===== src/rtl/clk_mux_pkg.sv =====
// rtl/clk_mux_pkg.sv - shared types and constants for the clock failover controller
package clk_mux_pkg;

    typedef enum logic [2:0] {
        HOLD,
        LOCK,
        RUN,
        SWITCH,
        FAULT
    } failover_state_t;

    localparam logic SEL_PRIMARY   = 1'b0;
    localparam logic SEL_SECONDARY = 1'b1;

    // Switch counter stops at all-ones instead of wrapping back to zero
    function automatic logic [15:0] sat_inc16(input logic [15:0] value);
        return (value == 16'hFFFF) ? value : value + 16'd1;
    endfunction

endpackage


===== src/rtl/clk_persist_ctr.sv =====
// rtl/clk_persist_ctr.sv - consecutive-cycle persistence counter saturating at THRESH
module clk_persist_ctr #(
    parameter int unsigned THRESH = 4
) (
    input  logic clk_ref,
    input  logic reset_in,
    input  logic clr,
    input  logic cond,
    output logic hit
);

    localparam int unsigned     W        = $clog2(THRESH + 1);
    localparam logic [W-1:0]    THRESH_V = W'(THRESH);

    logic [W-1:0] cnt;

    // Count consecutive cycles of cond; any gap or explicit clear restarts from zero
    always_ff @(posedge clk_ref or posedge reset_in) begin
        if (reset_in) begin
            cnt <= '0;
        end else if (clr || !cond) begin
            cnt <= '0;
        end else if (cnt != THRESH_V) begin
            cnt <= cnt + W'(1);
        end
    end

    assign hit = (cnt == THRESH_V);

endmodule


===== src/rtl/clk_sync_2ff.sv =====
// rtl/clk_sync_2ff.sv - two-flop synchroniser for a single asynchronous level
module clk_sync_2ff (
    input  logic clk_ref,
    input  logic reset_in,
    input  logic async_in,
    output logic sync_out
);

    logic [1:0] sync_ff;

    // Two back-to-back flops give the first stage a full cycle to resolve metastability
    always_ff @(posedge clk_ref or posedge reset_in) begin
        if (reset_in) begin
            sync_ff <= '0;
        end else begin
            sync_ff <= {sync_ff[0], async_in};
        end
    end

    assign sync_out = sync_ff[1];

endmodule


===== src/rtl/clk_failover_ctrl.sv =====
// rtl/clk_failover_ctrl.sv - primary/secondary clock failover with MMCM reset sequencing
module clk_failover_ctrl #(
    parameter int unsigned SWITCH_HOLDOFF_CYCLES = 1000,
    parameter int unsigned RESET_PULSE_CYCLES    = 100,
    parameter int unsigned LOCK_TIMEOUT_CYCLES   = 1_000_000,
    parameter int unsigned RETURN_HOLDOFF_CYCLES = 100_000_000,
    parameter bit          REVERTIVE             = 1'b1
) (
    input  logic        clk_ref,
    input  logic        reset_in,
    input  logic        pri_stopped,
    input  logic        sec_stopped,
    input  logic        force_en,
    input  logic        force_sel,
    input  logic        mmcm_locked,
    output logic        clk_sel,
    output logic        mmcm_reset,
    output logic        active_ok,
    output logic        fault,
    output logic [15:0] switch_count
);

    import clk_mux_pkg::*;

    // One timer serves both the reset pulse and the lock wait, so size it for the longer one
    localparam int unsigned TMR_MAX = (RESET_PULSE_CYCLES > LOCK_TIMEOUT_CYCLES) ?
                                      RESET_PULSE_CYCLES : LOCK_TIMEOUT_CYCLES;
    localparam int unsigned TW      = $clog2(TMR_MAX + 1);
    localparam logic [TW-1:0] PULSE_LAST   = TW'(RESET_PULSE_CYCLES - 1);
    localparam logic [TW-1:0] TIMEOUT_LAST = TW'(LOCK_TIMEOUT_CYCLES - 1);

    failover_state_t state;
    failover_state_t next_state;
    logic [TW-1:0]   timer;

    logic locked_sync;
    logic sel_bad;
    logic oth_bad;
    logic state_chg;
    logic fail_hit;
    logic rev_hit;
    logic pri_ok_hit;
    logic sec_ok_hit;
    logic fault_pick;

    assign sel_bad    = (clk_sel == SEL_SECONDARY) ? sec_stopped : pri_stopped;
    assign oth_bad    = (clk_sel == SEL_SECONDARY) ? pri_stopped : sec_stopped;
    assign state_chg  = (next_state != state);
    assign fault_pick = pri_stopped ? SEL_SECONDARY : SEL_PRIMARY;

    clk_sync_2ff u_lock_sync (
        .clk_ref  (clk_ref),
        .reset_in (reset_in),
        .async_in (mmcm_locked),
        .sync_out (locked_sync)
    );

    clk_persist_ctr #(.THRESH(SWITCH_HOLDOFF_CYCLES)) u_fail_ctr (
        .clk_ref  (clk_ref),
        .reset_in (reset_in),
        .clr      (state_chg),
        .cond     (sel_bad),
        .hit      (fail_hit)
    );

    clk_persist_ctr #(.THRESH(RETURN_HOLDOFF_CYCLES)) u_rev_ctr (
        .clk_ref  (clk_ref),
        .reset_in (reset_in),
        .clr      (1'b0),
        .cond     (!pri_stopped && (clk_sel == SEL_SECONDARY)),
        .hit      (rev_hit)
    );

    clk_persist_ctr #(.THRESH(SWITCH_HOLDOFF_CYCLES)) u_pri_ok_ctr (
        .clk_ref  (clk_ref),
        .reset_in (reset_in),
        .clr      (state_chg),
        .cond     (!pri_stopped),
        .hit      (pri_ok_hit)
    );

    clk_persist_ctr #(.THRESH(SWITCH_HOLDOFF_CYCLES)) u_sec_ok_ctr (
        .clk_ref  (clk_ref),
        .reset_in (reset_in),
        .clr      (state_chg),
        .cond     (!sec_stopped),
        .hit      (sec_ok_hit)
    );

    // Next-state selection; RUN exits are checked in strict priority order
    always_comb begin
        next_state = state;
        case (state)
            HOLD: begin
                if (timer == PULSE_LAST) next_state = LOCK;
            end
            LOCK: begin
                if (locked_sync) begin
                    next_state = RUN;
                end else if (timer == TIMEOUT_LAST) begin
                    next_state = oth_bad ? FAULT : SWITCH;
                end
            end
            RUN: begin
                if (!locked_sync) begin
                    next_state = HOLD;
                end else if (fail_hit) begin
                    next_state = oth_bad ? FAULT : SWITCH;
                end else if (force_en && (force_sel != clk_sel) && !oth_bad) begin
                    next_state = SWITCH;
                end else if (REVERTIVE && !force_en && (clk_sel == SEL_SECONDARY) && rev_hit) begin
                    next_state = SWITCH;
                end
            end
            SWITCH: begin
                next_state = HOLD;
            end
            FAULT: begin
                if (pri_ok_hit || sec_ok_hit) next_state = HOLD;
            end
            default: begin
                next_state = HOLD;
            end
        endcase
    end

    // State, phase timer and registered outputs derived from the state being entered
    always_ff @(posedge clk_ref or posedge reset_in) begin
        if (reset_in) begin
            state        <= HOLD;
            timer        <= '0;
            clk_sel      <= SEL_PRIMARY;
            mmcm_reset   <= 1'b1;
            active_ok    <= 1'b0;
            fault        <= 1'b0;
            switch_count <= '0;
        end else begin
            state <= next_state;
            if (state_chg || !((state == HOLD) || (state == LOCK))) begin
                timer <= '0;
            end else begin
                timer <= timer + TW'(1);
            end
            mmcm_reset <= (next_state == HOLD) || (next_state == SWITCH) || (next_state == FAULT);
            active_ok  <= (next_state == RUN);
            fault      <= (next_state == FAULT);
            if (state == SWITCH) begin
                clk_sel      <= ~clk_sel;
                switch_count <= sat_inc16(switch_count);
            end else if ((state == FAULT) && (next_state == HOLD)) begin
                clk_sel <= fault_pick;
                if (fault_pick != clk_sel) switch_count <= sat_inc16(switch_count);
            end
        end
    end

endmodule


===== config.mk =====
export PLATFORM = ihp-sg13g2
export DESIGN_NAME = clk_failover_ctrl
export DESIGN_NICKNAME = d
export VERILOG_FILES = /design/src/rtl/clk_mux_pkg.sv /design/src/rtl/clk_persist_ctr.sv /design/src/rtl/clk_sync_2ff.sv /design/src/rtl/clk_failover_ctrl.sv
export SDC_FILE = /design/constraint.sdc
export NUM_CORES = 1
export LEC_CHECK = 0
export BUFFER_PORTS_ARGS = -buffer_cell sg13g2_buf_2
export CAP_MARGIN = 20
export CORE_UTILIZATION = 50
export DETAILED_ROUTE_END_ITERATION = 7
export GPL_ROUTABILITY_DRIVEN = 0
export PLACE_DENSITY = 0.79
export SLEW_MARGIN = 20
export SYNTH_ARGS = -nofsm -noshare
export SYNTH_HDL_FRONTEND = slang
export SYNTH_SLANG_ARGS = --single-unit

===== constraint.sdc =====
create_clock -name clk_ref -period 2.32 [get_ports clk_ref]
set_clock_uncertainty 0.05 [all_clocks]
set_input_delay 0.232 -clock clk_ref [delete_from_list [all_inputs] [get_ports clk_ref]]
set_output_delay 0.232 -clock clk_ref [all_outputs]
set_load 0.1 [all_outputs]

==> Word-level counts from Yosys, hierarchy flattened <==
Index checks and enable logic that the tools add are counted.
{ "word_totals": {"register_bits": 102, "inputBits": 7, "wordCells": 96} }
{ "classes": {"addsub": 6, "n_eq_ne": 22, "muxes": 28, "n_bitwise": 1, "n_reduce_logical": 27} }
{ "op_table": {"columns": ["cell", "n"], "rows": [
  ["2-to-1 mux 16 bit", 4],
  ["2-to-1 mux 10 bit", 6],
  ["2-to-1 mux 27 bit", 2],
  ["adder 10 x 1 -> 10 bit, second input constant", 3],
  ["equality test 10 bit, second input constant", 3],
  ["!= test 10 bit, second input constant", 3],
  ["adder 27 x 1 -> 27 bit, second input constant", 1],
  ["equality test 27 bit, second input constant", 1],
  ["2-to-1 mux 3 bit", 9],
  ["!= test 27 bit, second input constant", 1],
  ["adder 20 x 1 -> 20 bit, second input constant", 1],
  ["equality test 20 bit, second input constant", 1],
  ["equality test 20 x 7 -> 1 bit, second input constant", 1],
  ["2-to-1 mux 20 bit", 1],
  ["adder 16 x 1 -> 16 bit, second input constant", 1],
  ["equality test 16 bit, second input constant", 1],
  ["equality test 3 x 2 -> 1 bit, second input constant", 4],
  ["one-hot mux 3 bit (4 select lines)", 1],
  ["nonzero test 2 bit", 5],
  ["logical OR 1 bit", 8],
  ["equality test 3 bit, second input constant", 2],
  ["logical AND 1 bit", 6],
  ["logical NOT 3 bit", 2],
  ["logical NOT 1 bit", 5],
  ["7 further kinds", 12]
]} }

==> Logic depth before layout (Yosys ltp) <==
Gate-level depths: netlist of the first run.
{ "logic_depth": {"depth_word": 12, "ltp_mapped": 10, "mapped_depth_nobuf": 6} }

==> Cells and area by module <==
From an unflattened synthesis of the first run, not the netlist that was laid out.
{ "unflattened": {"hier_cells": 565, "hier_area_um2": 9630.8} }
{ "by_module_without_submodules": {"columns": ["module", "n_inst", "cells_each", "area_each_um2", "seq_area_each_um2"], "rows": [
  ["clk_failover_ctrl", 1, 239, 4020.7, 2057.5],
  ["clk_persist_ctr at u_fail_ctr ...", 3, 55, 952.6, 489.9],
  ["clk_persist_ctr at u_rev_ctr", 1, 158, 2647.2, 1322.7],
  ["clk_sync_2ff", 1, 3, 105.2, 98.0]
]} }

==> Worst setup path after synthesis of the first run <==
OpenSTA, ideal clock, no wires.
{ "synth_timing": {"kind": "flip-flop to flip-flop", "startpoint": "register clk_sel", "endpoint": "register switch_count[2]", "setup_time_ns": 0.138, "arrival_ns": 1.556, "t_required_ns": 2.132, "setup_slack_ns": 0.576, "stages_incl_launch_ff": 10, "path_buffers": 3, "synth_period_minus_slack_ns": 1.744, "cell_sequence": "dfrbpq_1 > buf_1 > xor2_1 > nand3_1 > and2_1 > a221oi_1 > buf_2 > buf_4 > nand3_1 > xnor2_1"} }
{ "synth_via": {"elab_chain_cells": 11, "elab_cells_between_ends": 21, "cone_classes": "eq/ne: 2; mux: 9; reduce/logical: 10"} }
{ "synth_lines": {"columns": ["element", "line", "source"], "rows": [
  ["start: declaration", "clk_failover_ctrl.sv:16", "output logic clk_sel,"],
  ["start signal: assignment", "clk_failover_ctrl.sv:148", "clk_sel <= ~clk_sel;"],
  ["start signal: assignment", "clk_failover_ctrl.sv:151", "clk_sel <= fault_pick;"],
  ["logical AND 1 bit (tied with other cells) (2 in a row)", "clk_failover_ctrl.sv:111", "end else if (REVERTIVE && !force_en && (clk_sel == SEL_SECONDARY) && rev_hit) begin"],
  ["2-to-1 mux 3 bit or logical AND 1 bit (tied branches)", "clk_failover_ctrl.sv:111, clk_failover_ctrl.sv:109", null],
  ["2-to-1 mux 3 bit", "clk_failover_ctrl.sv:109", "end else if (force_en && (force_sel != clk_sel) && !oth_bad) begin"],
  ["2-to-1 mux 3 bit", "clk_failover_ctrl.sv:107", "end else if (fail_hit) begin"],
  ["2-to-1 mux 3 bit", "clk_failover_ctrl.sv:105", "if (!locked_sync) begin"],
  ["one-hot mux 3 bit (4 select lines)", "clk_failover_ctrl.sv:93", "case (state)"],
  ["logical NOT 3 bit", "clk_failover_ctrl.sv:150", "end else if ((state == FAULT) && (next_state == HOLD)) begin"],
  ["logical AND 1 bit", "clk_failover_ctrl.sv:150", null],
  ["nonzero test 2 bit (no line)", null, null],
  ["AND reduction 2 bit (no line) *", null, null],
  ["end signal: assignment", "clk_failover_ctrl.sv:149", "switch_count <= sat_inc16(switch_count);"],
  ["end signal: assignment", "clk_failover_ctrl.sv:152", "if (fault_pick != clk_sel) switch_count <= sat_inc16(switch_count);"],
  ["end: declaration", "clk_failover_ctrl.sv:20", "output logic [15:0] switch_count"]
]} }
Every way passes the cells marked *; elsewhere a longest branch is shown, timed or not.
A chain may end at the register's enable or synchronous reset.

==> Final worst setup path of the first run <==
{ "layout_timing": {"startpoint": "register u_rev_ctr.cnt[21]", "endpoint": "register u_pri_ok_ctr.cnt[4]"} }
{ "layout_via": {"elab_chain_cells": 10, "elab_cells_between_ends": 11, "cone_classes": "eq/ne: 2; mux: 6; reduce/logical: 3"} }
{ "layout_lines": {"columns": ["element", "line", "source"], "rows": [
  ["start: declaration", "clk_persist_ctr.sv:15", "logic [W-1:0] cnt;"],
  ["start signal: assignment", "clk_persist_ctr.sv:24", "cnt <= cnt + W'(1);"],
  ["equality test 27 bit *", "clk_persist_ctr.sv:28", "assign hit = (cnt == THRESH_V);"],
  ["logical AND 1 bit *", "clk_failover_ctrl.sv:111", null],
  ["2-to-1 mux 3 bit *", "clk_failover_ctrl.sv:111", null],
  ["2-to-1 mux 3 bit *", "clk_failover_ctrl.sv:109", null],
  ["2-to-1 mux 3 bit *", "clk_failover_ctrl.sv:107", null],
  ["2-to-1 mux 3 bit *", "clk_failover_ctrl.sv:105", null],
  ["one-hot mux 3 bit (4 select lines) *", "clk_failover_ctrl.sv:93", null],
  ["!= test 3 bit *", "clk_failover_ctrl.sv:48", "assign state_chg = (next_state != state);"],
  ["logical OR 1 bit *", "clk_persist_ctr.sv:21", "end else if (clr || !cond) begin"],
  ["2-to-1 mux 10 bit or nonzero test 2 bit (tied branches)", null, null],
  ["end signal: assignment", "clk_persist_ctr.sv:24", null],
  ["end: declaration", "clk_persist_ctr.sv:15", null]
]} }
Marked as above.

==> results.yml, run 1 <==
setup_path:
  type_of_element_launching_the_critical_path: "flop"
  timing_worst_setup_path_type: "flop to flop"
  cp_top_family: "simple AND/OR/NAND/NOR gates"
  critPathSlowestCell: "sg13g2_a221oi_1"
  crit_required_ns: 2.49
  timing.reg2reg.setup_slack_ns: 0.45
  setup.worst_path.end_class: "flop"
  path_cells: "and4_1, and4_1, nand4_1, a221oi_1, a221oi_1, buf_1, buf_1, and2_1"
  worstPathBufferInverterCount: 2
  arrival_ns: 2.04
  timing.critical_path.slowest_cell_delay_ns: 0.28
  critical_path.max_fanout: 8
floorplan:
  floorplan.io_pins: 27
  well_tap_count: 0
  design.die.area_um2: 29840
  initial_utilization_pct: 50.78
  die_w_um: 172.7
  floorplan.rows: 36
  die_height_um: 172.7
  coreArea_um2: 18680
timing:
  final_critical_path_setup_slack_ns: 0.4470
  achievable-frequency_mhz: 533.9
  final-hold-violation-count: 0
  setup_viol: 0
  pins_over_their_fanout_limit: 1
  timing.slew.headroom_pct: 85.45
  grt_setup_unrepaired: "false"
  slew_viol_final: 0
  setup-tns-final_ns: 0
  worst_slew_pin_slew_ns: 0.3648
  final.period_utilization_pct: 80.73
  min_hold_slack_ns: 0.08250
  final_period_minus_worst_setup_slack_ns: 1.873
logic_synthesis:
  synth.cell_area_um2: 9486
  postSynthCellCount: 539
  syn_area_per_cell_um2: 17.60
  ys_types: 30
  synth_top_flop_cell: "sg13g2_dfrbpq_1"
  synth.net_count: 546
  yosys_register_bits: 101
  yosys_warnings: 1
  yosysSeqAreaShare_pct: 52.16
outcome:
  run_status: "finished, violations left"
  failed_checks: "max-fanout violations"
layout:
  n_antenna_cell: 0
  finalCoreUtilization_pct: 53.81
  top_library_cells_by_usage_in_the_layout_fill_and_taps_aside: "101 x sg13g2_dfrbpq_1, 68 x sg13g2_nor2_1, 44 x sg13g2_xor2_1, 41 x sg13g2_xnor2_1, 38 x sg13g2_nand2_1"
  finish.instance_area_um2: 10050
  areaGrowthSynthToFinish_pct: 5.968
  fillerInstances: 1025
  design.final.nets: 587
  fraction_of_layout_instances_using_a_drive_strength_above_1_pct: 8.319
  mostFrequentLayoutCell: "sg13g2_dfrbpq_1"
  final_cells: 589
clocking:
  cts_buffer_depth: 2
  clock_latency_ns: 0.33
  cts_made_buffers: 17
  htreeDepth: 4
  clk_transition_reported_paths_ns: 0.04
  cts_hold_repair.buffers: 1
  cts-root-buf: "sg13g2_buf_4"
  cts.repair.resized: 0
  cts_tree: "built"
  cts_sinks: 101
  cts.repair_timing.setup_buffer_count: 0
detailed_routing:
  wl_per_cell_um: 23.37
  antenna_left: 0
  drt_pass1_iterations: 4
  num_vias: 3673
  drt_first_iter_violations: 167
  dr_vias_cell: 6.236
  detail_route.drc_violations: 0
  route.final.wire_length_mm: 13.77
global_routing:
  grt_antenna_before_repair: 0
  grt_pass1_wl_mm: 23.07
  grt_use_total_pct: 6.617
  grt_pass1_vias: 3860
  grt_max_degree: 17
  grt_remaining_overflow: 0
power:
  post-layout-total-power_mw: 3.421
  leakagePower_nw: 583.1
  pwr_density_cell_nw_per_um2: 340.3
  vdd.ir_drop.worst_uv: 4857
job:
  drv.max_cap_violation_count: 0
place:
  placement_stage_cell_area_um2: 9584
  dp.final_hpwl_mm: 10.35
  dpl.cell_count: 560
  portBuffers: 26
  pre_cts_slack_ns: 0.4363
worst_hold_path:
  min_path_type: "input pin to flop"
-- cell families after synthesis --
kind of cell    count (synthesis)  synth area share, %
compound gates                 24                2.639
xor+xnor                       85                13.01
buf+inv                        50                4.648
flops                         101                52.16
mux                             1               0.1913
simple gates                  278                27.35
-- power by group --
part | internal (mW) | total [mW] | switching (mW)
clock network | 0.534 | 0.956 | 0.421
registers | 2.36 | 2.38 | 0.0150
logic | 0.0315 | 0.0865 | 0.0550
-- worst min-delay path: cells and delay by family --
| kind | cells | cell delay [ns] |
|---|---|---|
| buffers and inverters | 1 | 0.08 |
| and+or+nand+nor | 2 | 0.12 |
-- path summary, 6_finish.rpt --
| path | startpoint | end | cells after the start |
|---|---|---|---|
| worst max-delay path | u_rev_ctr.cnt[21]$_DFFE_PP0P_ | u_pri_ok_ctr.cnt[4]$_DFFE_PP0P_ | 8 |
| worst min-delay path | sec_stopped | u_sec_ok_ctr.cnt[8]$_DFFE_PP0P_ | 3 |
| worst max register to register | u_rev_ctr.cnt[21]$_DFFE_PP0P_ | u_pri_ok_ctr.cnt[4]$_DFFE_PP0P_ | 8 |
| worst min register to register | u_lock_sync.sync_ff[0]$_DFF_PP0_ | u_lock_sync.sync_ff[1]$_DFF_PP0_ | 0 |
| max in group asynchronous | reset_in | u_rev_ctr.cnt[15]$_DFFE_PP0P_ | 5 |
| min in group asynchronous | reset_in | switch_count[1]$_DFFE_PP0P_ | 3 |
-- sequential cells by signal (all words and copies together), names as in the netlist, 2 cells and up --
register,cells
u_lock_sync.sync_ff,2
state,2
u_fail_ctr.cnt,10
switch_count,16
u_sec_ok_ctr.cnt,10
timer,20
u_pri_ok_ctr.cnt,10
u_rev_ctr.cnt,27
-- cells in the mapped netlist, types with 9 or more instances --
library cell	count	area share, %
sg13g2_dfrbpq_1	101	52
sg13g2_nor2_1	68	5.2
sg13g2_nand3_1	32	3.1
sg13g2_nand4_1	23	2.6
sg13g2_xnor2_1	41	6.3
sg13g2_nand2_1	38	2.9
sg13g2_o21ai_1	14	1.3
sg13g2_and3_1	12	1.6
sg13g2_inv_1	13	0.75
sg13g2_nand2b_1	11	1.1
sg13g2_xor2_1	44	6.7
sg13g2_nor3_1	10	0.96
sg13g2_nor2b_1	9	0.86
sg13g2_and2_1	37	3.5
sg13g2_buf_1	22	1.7
sg13g2_and4_1	13	2.0
-- layout make-up --
type                    count  area [µm²]  share of cell area (%)
clock buffers              17       391.9                   3.899
clock inverters            11       59.88                  0.5957
inverters                  13       70.76                  0.7040
multi-input cells         388        4097                   40.76
flip-flops and latches    101        4948                   49.22
repair buffers             59       484.4                   4.819
-- routing by layer --
layer,vias to the layer above,GRT usage [%],wire length [µm]
Metal1,1973,-,-
Metal2,1657,16.90,7693
Metal3,43,10.27,5785
Metal4,0,0,286
Metal5,-,0,0
Note: power is estimated with default switching activity, not from simulation.
==> run 2: changes to the inputs <==
--- a/config.mk
+++ b/config.mk
@@ -10,7 +10,7 @@
 export CORE_UTILIZATION = 50
 export DETAILED_ROUTE_END_ITERATION = 7
 export GPL_ROUTABILITY_DRIVEN = 0
-export PLACE_DENSITY = 0.79
+export PLACE_DENSITY = 0.76
 export SLEW_MARGIN = 20
 export SYNTH_ARGS = -nofsm -noshare
 export SYNTH_HDL_FRONTEND = slang
==> constraint.sdc (replaced) <==
create_clock -name clk_ref -period 1.9 [get_ports clk_ref]
set_clock_uncertainty 0.05 [all_clocks]
set_input_delay 0.19 -clock clk_ref [delete_from_list [all_inputs] [get_ports clk_ref]]
set_output_delay 0.19 -clock clk_ref [all_outputs]
set_load 0.1 [all_outputs]
==> run 2 against run 1 <==
- the flow still finishes with violations (max-fanout violations)
- cell count grew 1.5%
- clock power rose by 22%
- critical endpoint is now u_pri_ok_ctr.cnt[9]$_DFFE_PP0P_
- maximum frequency increased by 6.9%
- register-to-register slack worse by 0.30 ns
- setup slack got worse by 0.30 ns
- largest power group unchanged
==> results.yml, run 2 (synthesis gave the netlist of run 1 again) <==
outcome:
  run_status: "finished, violations left"
  failed_checks: "max-fanout violations"
setup_path:
  critPathSlowestCell: "sg13g2_a221oi_1"
  r2r.worst_path.cells: 8
  crit_start: "u_rev_ctr.cnt[21]$_DFFE_PP0P_"
  arrival_ns: 1.93
  timing.reg2reg.setup_slack_ns: 0.15
  regToRegStartpoint: "u_rev_ctr.cnt[21]$_DFFE_PP0P_"
  path_cells: "and4_1, and4_1, nand4_1, a221oi_1, a221oi_1, buf_4, buf_1, and2_1"
  worstPathBufferInverterCount: 2
  timing.critical_path.slowest_cell_delay_ns: 0.27
  type_of_element_launching_the_critical_path: "flop"
  crit_required_ns: 2.08
  critical_path.max_fanout: 8
  r2r_end: "u_pri_ok_ctr.cnt[9]$_DFFE_PP0P_"
  timing_worst_setup_path_type: "flop to flop"
  setup.worst_path.end_class: "flop"
  cp_top_family: "simple AND/OR/NAND/NOR gates"
worst_hold_path:
  min-delay-start: "sec_stopped"
  hold-path-endpoint: "u_sec_ok_ctr.cnt[7]$_DFFE_PP0P_"
  worst_hold_depth: 3
  min_path_type: "input pin to flop"
floorplan:
  floorplan.rows: 36
  die_height_um: 172.7
  die_w_um: 172.7
  initial_utilization_pct: 50.78
  coreArea_um2: 18680
  design.die.area_um2: 29840
  well_tap_count: 0
  floorplan.io_pins: 27
timing:
  timing.slew.headroom_pct: 85.89
  final.period_utilization_pct: 92.20
  setup-tns-final_ns: 0
  setup_viol: 0
  achievable-frequency_mhz: 570.8
  final_critical_path_setup_slack_ns: 0.1481
  worst_slew_pin_slew_ns: 0.3537
  grt_setup_unrepaired: "false"
  pins_over_their_fanout_limit: 1
  final-hold-violation-count: 0
  final_period_minus_worst_setup_slack_ns: 1.752
  slew_viol_final: 0
place:
  portBuffers: 26
  pre_cts_slack_ns: 0.08563
  dp.final_hpwl_mm: 9.853
detailed_routing:
  detail_route.drc_violations: 0
  drt_pass1_iterations: 4
  wl_per_cell_um: 22.24
  wl_metal4_um: 196
  dr_vias_cell: 6.069
  num_vias: 3629
  metal2Wirelength_mm: 7.530
  drt_first_iter_violations: 175
  route.final.wire_length_mm: 13.30
  antenna_left: 0
  metal3RoutedLength_mm: 5.572
clocking:
  cts-root-buf: "sg13g2_buf_4"
  clock_latency_ns: 0.34
  clk_transition_reported_paths_ns: 0.04
  cts_made_buffers: 17
  cts_sinks: 101
  cts_buffer_depth: 2
  cts_tree: "built"
  htreeDepth: 4
  cts.repair.resized: 0
global_routing:
  grt_remaining_overflow: 0
  grt_use_total_pct: 6.475
  grt_pass1_vias: 3845
  grt_max_degree: 17
  grt_antenna_before_repair: 0
  grt_pass1_wl_mm: 22.50
layout:
  mostFrequentLayoutCell: "sg13g2_dfrbpq_1"
  top_library_cells_by_usage_in_the_layout_fill_and_taps_aside: "101 x sg13g2_dfrbpq_1, 68 x sg13g2_nor2_1, 44 x sg13g2_xor2_1, 41 x sg13g2_xnor2_1, 40 x sg13g2_buf_1"
  largest_registers: "u_rev_ctr.cnt (27), timer (20), switch_count (16)"
  fraction_of_layout_instances_using_a_drive_strength_above_1_pct: 8.528
  n_antenna_cell: 0
  fillerInstances: 1028
  design.final.nets: 596
  areaGrowthSynthToFinish_pct: 6.752
  largest_reg_flops: 27
  largest_register: "u_rev_ctr.cnt"
power:
  pwr_density_cell_nw_per_um2: 412.3
  leakagePower_nw: 578.4
  vdd.ir_drop.worst_uv: 4757
job:
  drv.max_cap_violation_count: 0
[run 2: metal layers]
layer	global-route usage (%)	share of wire [%]	vias to the layer above
Metal5	0	0	-
Metal4	0.1074	1.5	0
Metal3	9.893	42	32
Metal2	16.64	57	1601
Metal1	-	-	1996
[run 2: power by group]
part,total (mW),switching (mW),internal (mW)
Combinational,0.106,0.0672,0.0391
Sequential,2.90,0.0179,2.89
Clock,1.17,0.512,0.653
[run 2: worst max path at each step]
| stage | endpoint | cells after the start |
|---|---|---|
| final | u_pri_ok_ctr.cnt[9]$_DFFE_PP0P_ | 8 |
| after global routing | switch_count[1]$_DFFE_PP0P_ | 8 |
| after CTS | u_pri_ok_ctr.cnt[3]$_DFFE_PP0P_ | 7 |
| after detailed placement | u_pri_ok_ctr.cnt[3]$_DFFE_PP0P_ | 7 |
| after global placement | u_pri_ok_ctr.cnt[2]$_DFFE_PP0P_ | 7 |
| after floorplan | switch_count[2]$_DFFE_PP0P_ | 9 |
[run 2: worst reg2reg max path: stages (launching register included)]
cell and delay (ns):
sg13g2_dfrbpq_1 0.23, sg13g2_and4_1 0.22, sg13g2_and4_1 0.18, sg13g2_nand4_1 0.20
sg13g2_a221oi_1 0.27, sg13g2_a221oi_1 0.14, sg13g2_buf_4 0.12, sg13g2_buf_1 0.14
sg13g2_and2_1 0.10
[run 2: cell type report]
cell class | count | area [µm²] | area share (%)
Multi-Input combinational cell | 388 | 4097 | 40.46
Clock inverter | 11 | 59.88 | 0.5913
Inverter | 13 | 72.58 | 0.7167
Clock buffer | 17 | 391.9 | 3.870
Timing Repair Buffer | 68 | 557.0 | 5.501
Sequential cell | 101 | 4948 | 48.86
[run 2: timing repair]
item                                    4_1_cts  5_1_grt
endpoints found under the hold margin         1        0
setup buffers                                 0        1
hold buffers                                  1        0
endpoints found under the setup margin        0       23
[run 2: metrics by stage]
step | power [mW] | utilization [%] | cells | instance area, µm² | hold slack (ns)
CTS | 4.198 | 54.13 | 597 | 10110 | 0.01044
finish | 4.175 | 54.21 | 598 | 10130 | 0.02523
global placement | 3.036 | 51.62 | 568 | 9644 | 0.1359
floorplan | 3.010 | - | 539 | 9488 | 0.1336
detailed placement | 3.040 | 51.62 | 568 | 9644 | 0.1381
global route | 4.289 | 54.21 | 598 | 10130 | 0.001787
==> run 3: changes to the inputs <==
--- a/config.mk
+++ b/config.mk
@@ -5,7 +5,7 @@
 export SDC_FILE = /design/constraint.sdc
 export NUM_CORES = 1
 export LEC_CHECK = 0
-export BUFFER_PORTS_ARGS = -buffer_cell sg13g2_buf_2
+export BUFFER_PORTS_ARGS = -buffer_cell sg13g2_buf_4
 export CAP_MARGIN = 20
 export CORE_UTILIZATION = 50
 export DETAILED_ROUTE_END_ITERATION = 7
==> run 3 against run 2 <==
- the flow still finishes with violations (max-fanout violations)
- sequential share of layout area shrank 0.72 points
- first-iteration DRC count up 13%
- setup slack improved by 0.016 ns
- critical path depth stayed put
- sequential power barely moved
- maximum frequency up 0.91%
- non-clock buffer count unchanged
- die area is the same
- worst hold slack gained 0.031 ns
- via count grew 2.3%
- core utilization rose by 0.82 points
- critical endpoint is now u_pri_ok_ctr.cnt[4]$_DFFE_PP0P_
==> results.yml, run 3 (synthesis gave the netlist of run 1 again) <==
worst_hold_path:
  min_path_type: "input pin to async pin"
detailed_routing:
  dr_vias_cell: 6.206
  route.final.wire_length_mm: 13.58
  wl_per_cell_um: 22.71
  drt_first_iter_violations: 197
  detail_route.drc_violations: 0
  antenna_left: 0
  num_vias: 3711
  drt_pass1_iterations: 4
setup_path:
  setup.worst_path.end_class: "flop"
  arrival_ns: 1.91
  critical_path.max_fanout: 8
  crit_required_ns: 2.08
  type_of_element_launching_the_critical_path: "flop"
  timing_worst_setup_path_type: "flop to flop"
power:
  share_clk_of_total_power_pct: 28.1
  pwr_density_cell_nw_per_um2: 407.8
  netSwitchingFraction_pct: 14.54
  seqPwrFrac_pct: 69.3
  p_int_mw: 3.581
  vdd.ir_drop.worst_uv: 4469
  p_switching_mw: 0.6096
  leakagePower_nw: 580.0
  pwr-share-comb_pct: 2.7
timing:
  timing.slew.headroom_pct: 86.96
  slew_viol_final: 0
  final-hold-violation-count: 0
  min_hold_slack_ns: 0.05605
  achievable-frequency_mhz: 576.0
  setup-tns-final_ns: 0
  pins_over_their_fanout_limit: 1
  worst_slew_pin_slew_ns: 0.3270
  setup_viol: 0
  final_period_minus_worst_setup_slack_ns: 1.736
  final.period_utilization_pct: 91.38
floorplan:
  initial_utilization_pct: 50.78
  design.die.area_um2: 29840
  coreArea_um2: 18680
  floorplan.io_pins: 27
  floorplan.rows: 36
  die_height_um: 172.7
  well_tap_count: 0
  die_w_um: 172.7
clocking:
  cts_sinks: 101
  cts_buffer_depth: 2
  cts_made_buffers: 17
  htreeDepth: 4
  cts.repair.resized: 0
  cts_tree: "built"
  clk_transition_reported_paths_ns: 0.04
  cts-root-buf: "sg13g2_buf_4"
  clock_latency_ns: 0.34
outcome:
  failed_checks: "max-fanout violations"
  run_status: "finished, violations left"
layout:
  largest_reg_flops: 27
  mostFrequentLayoutCell: "sg13g2_dfrbpq_1"
  fraction_of_layout_instances_using_a_drive_strength_above_1_pct: 8.696
  seqCellArea_um2: 4948
  areaGrowthSynthToFinish_pct: 8.359
  design.final.nets: 596
  largest_registers: "u_rev_ctr.cnt (27), timer (20), switch_count (16)"
  top_library_cells_by_usage_in_the_layout_fill_and_taps_aside: "101 x sg13g2_dfrbpq_1, 68 x sg13g2_nor2_1, 44 x sg13g2_xor2_1, 41 x sg13g2_xnor2_1"
  finish.instance_area_um2: 10280
  n_antenna_cell: 0
  multiInputGateArea_um2: 4097
  largest_register: "u_rev_ctr.cnt"
  fillerInstances: 995
global_routing:
  grt_antenna_before_repair: 0
  grt_remaining_overflow: 0
  grt_max_degree: 17
  grt_pass1_wl_mm: 23.03
  grt_use_total_pct: 6.593
  grt_pass1_vias: 3885
place:
  dp.final_hpwl_mm: 10.06
  placement_stage_cell_area_um2: 9780
  portBuffers: 26
job:
  drv.max_cap_violation_count: 0
==> run 3: cell types whose count changed in the layout (fill, tap and decap cells not counted) <==
cell / change
sg13g2_buf_4: +26
sg13g2_dlygate4sd3_1: +1
sg13g2_buf_2: -25
sg13g2_buf_1: -2
==> run 3: power by group through the flow <==
| stage | sequential [mW] | combinational (mW) | clock, mW |
|---|---|---|---|
| finish | 2.90 | 0.112 | 1.18 |
| global route | 2.90 | 0.124 | 1.28 |
| CTS | 2.90 | 0.114 | 1.20 |
| detailed placement | 2.94 | 0.110 | 0 |
| global placement | 2.93 | 0.105 | 0 |
| floorplan | 2.93 | 0.0759 | 0 |
==> run 3: cell type report <==
cell class,instances,share of cell area (%)
clock buffers,17,3.813
clock inverters,11,0.5825
repair buffers,68,6.902
inverters,13,0.7061
multi-input cells,388,39.86
flip-flops and latches,101,48.14
==> run 3: worst paths after layout <==
check | startpoint | slack (ns) | endpoint | cells after the start
worst min-delay path | reset_in | 0.06 | u_lock_sync.sync_ff[0]$_DFF_PP0_ | 2
max in group asynchronous | reset_in | 1.15 | u_rev_ctr.cnt[26]$_DFFE_PP0P_ | 5
worst min register to register | u_lock_sync.sync_ff[0]$_DFF_PP0_ | 0.15 | u_lock_sync.sync_ff[1]$_DFF_PP0_ | 0
worst max-delay path | u_rev_ctr.cnt[21]$_DFFE_PP0P_ | 0.16 | u_pri_ok_ctr.cnt[4]$_DFFE_PP0P_ | 8
worst max register to register | u_rev_ctr.cnt[21]$_DFFE_PP0P_ | 0.16 | u_pri_ok_ctr.cnt[4]$_DFFE_PP0P_ | 8
min in group clk_ref | pri_stopped | 0.08 | u_rev_ctr.cnt[17]$_DFFE_PP0P_ | 4
==> run 3: per-stage QoR <==
step / power, mW / util [%] / setup slack (ns) / instances
detailed placement: 3.046 / 52.35 / 0.08252 / 567
floorplan: 3.010 / - / 0.1557 / 539
finish: 4.191 / 55.02 / 0.1638 / 598
global route: 4.311 / 55.02 / -0.01380 / 598
global placement: 3.039 / 52.35 / 0.1688 / 567
CTS: 4.220 / 54.94 / 0.06540 / 597
==> run 3: repair_timing <==
| item | CTS | global route |
|---|---|---|
| endpoints found under the hold margin | 3 | 0 |
| hold buffers | 2 | 0 |
| setup endpoints to repair | 0 | 27 |
| setup buffers | 0 | 1 |
==> run 3: worst max-delay path, cell delays in order (launching register included) <==
cell,delay (ns)
sg13g2_dfrbpq_1,0.23
sg13g2_and4_1,0.22
sg13g2_and4_1,0.17
sg13g2_nand4_1,0.21
sg13g2_a221oi_1,0.25
sg13g2_a221oi_1,0.14
sg13g2_buf_4,0.13
sg13g2_buf_1,0.14
sg13g2_and2_1,0.11
==> run 3: routing by layer <==
metal	part of all wire [%]	routed length [µm]	global-route usage [%]
Metal5	0	0	0
Metal4	1.5	198	0
Metal3	42	5745	10.25
Metal2	56	7636	16.82
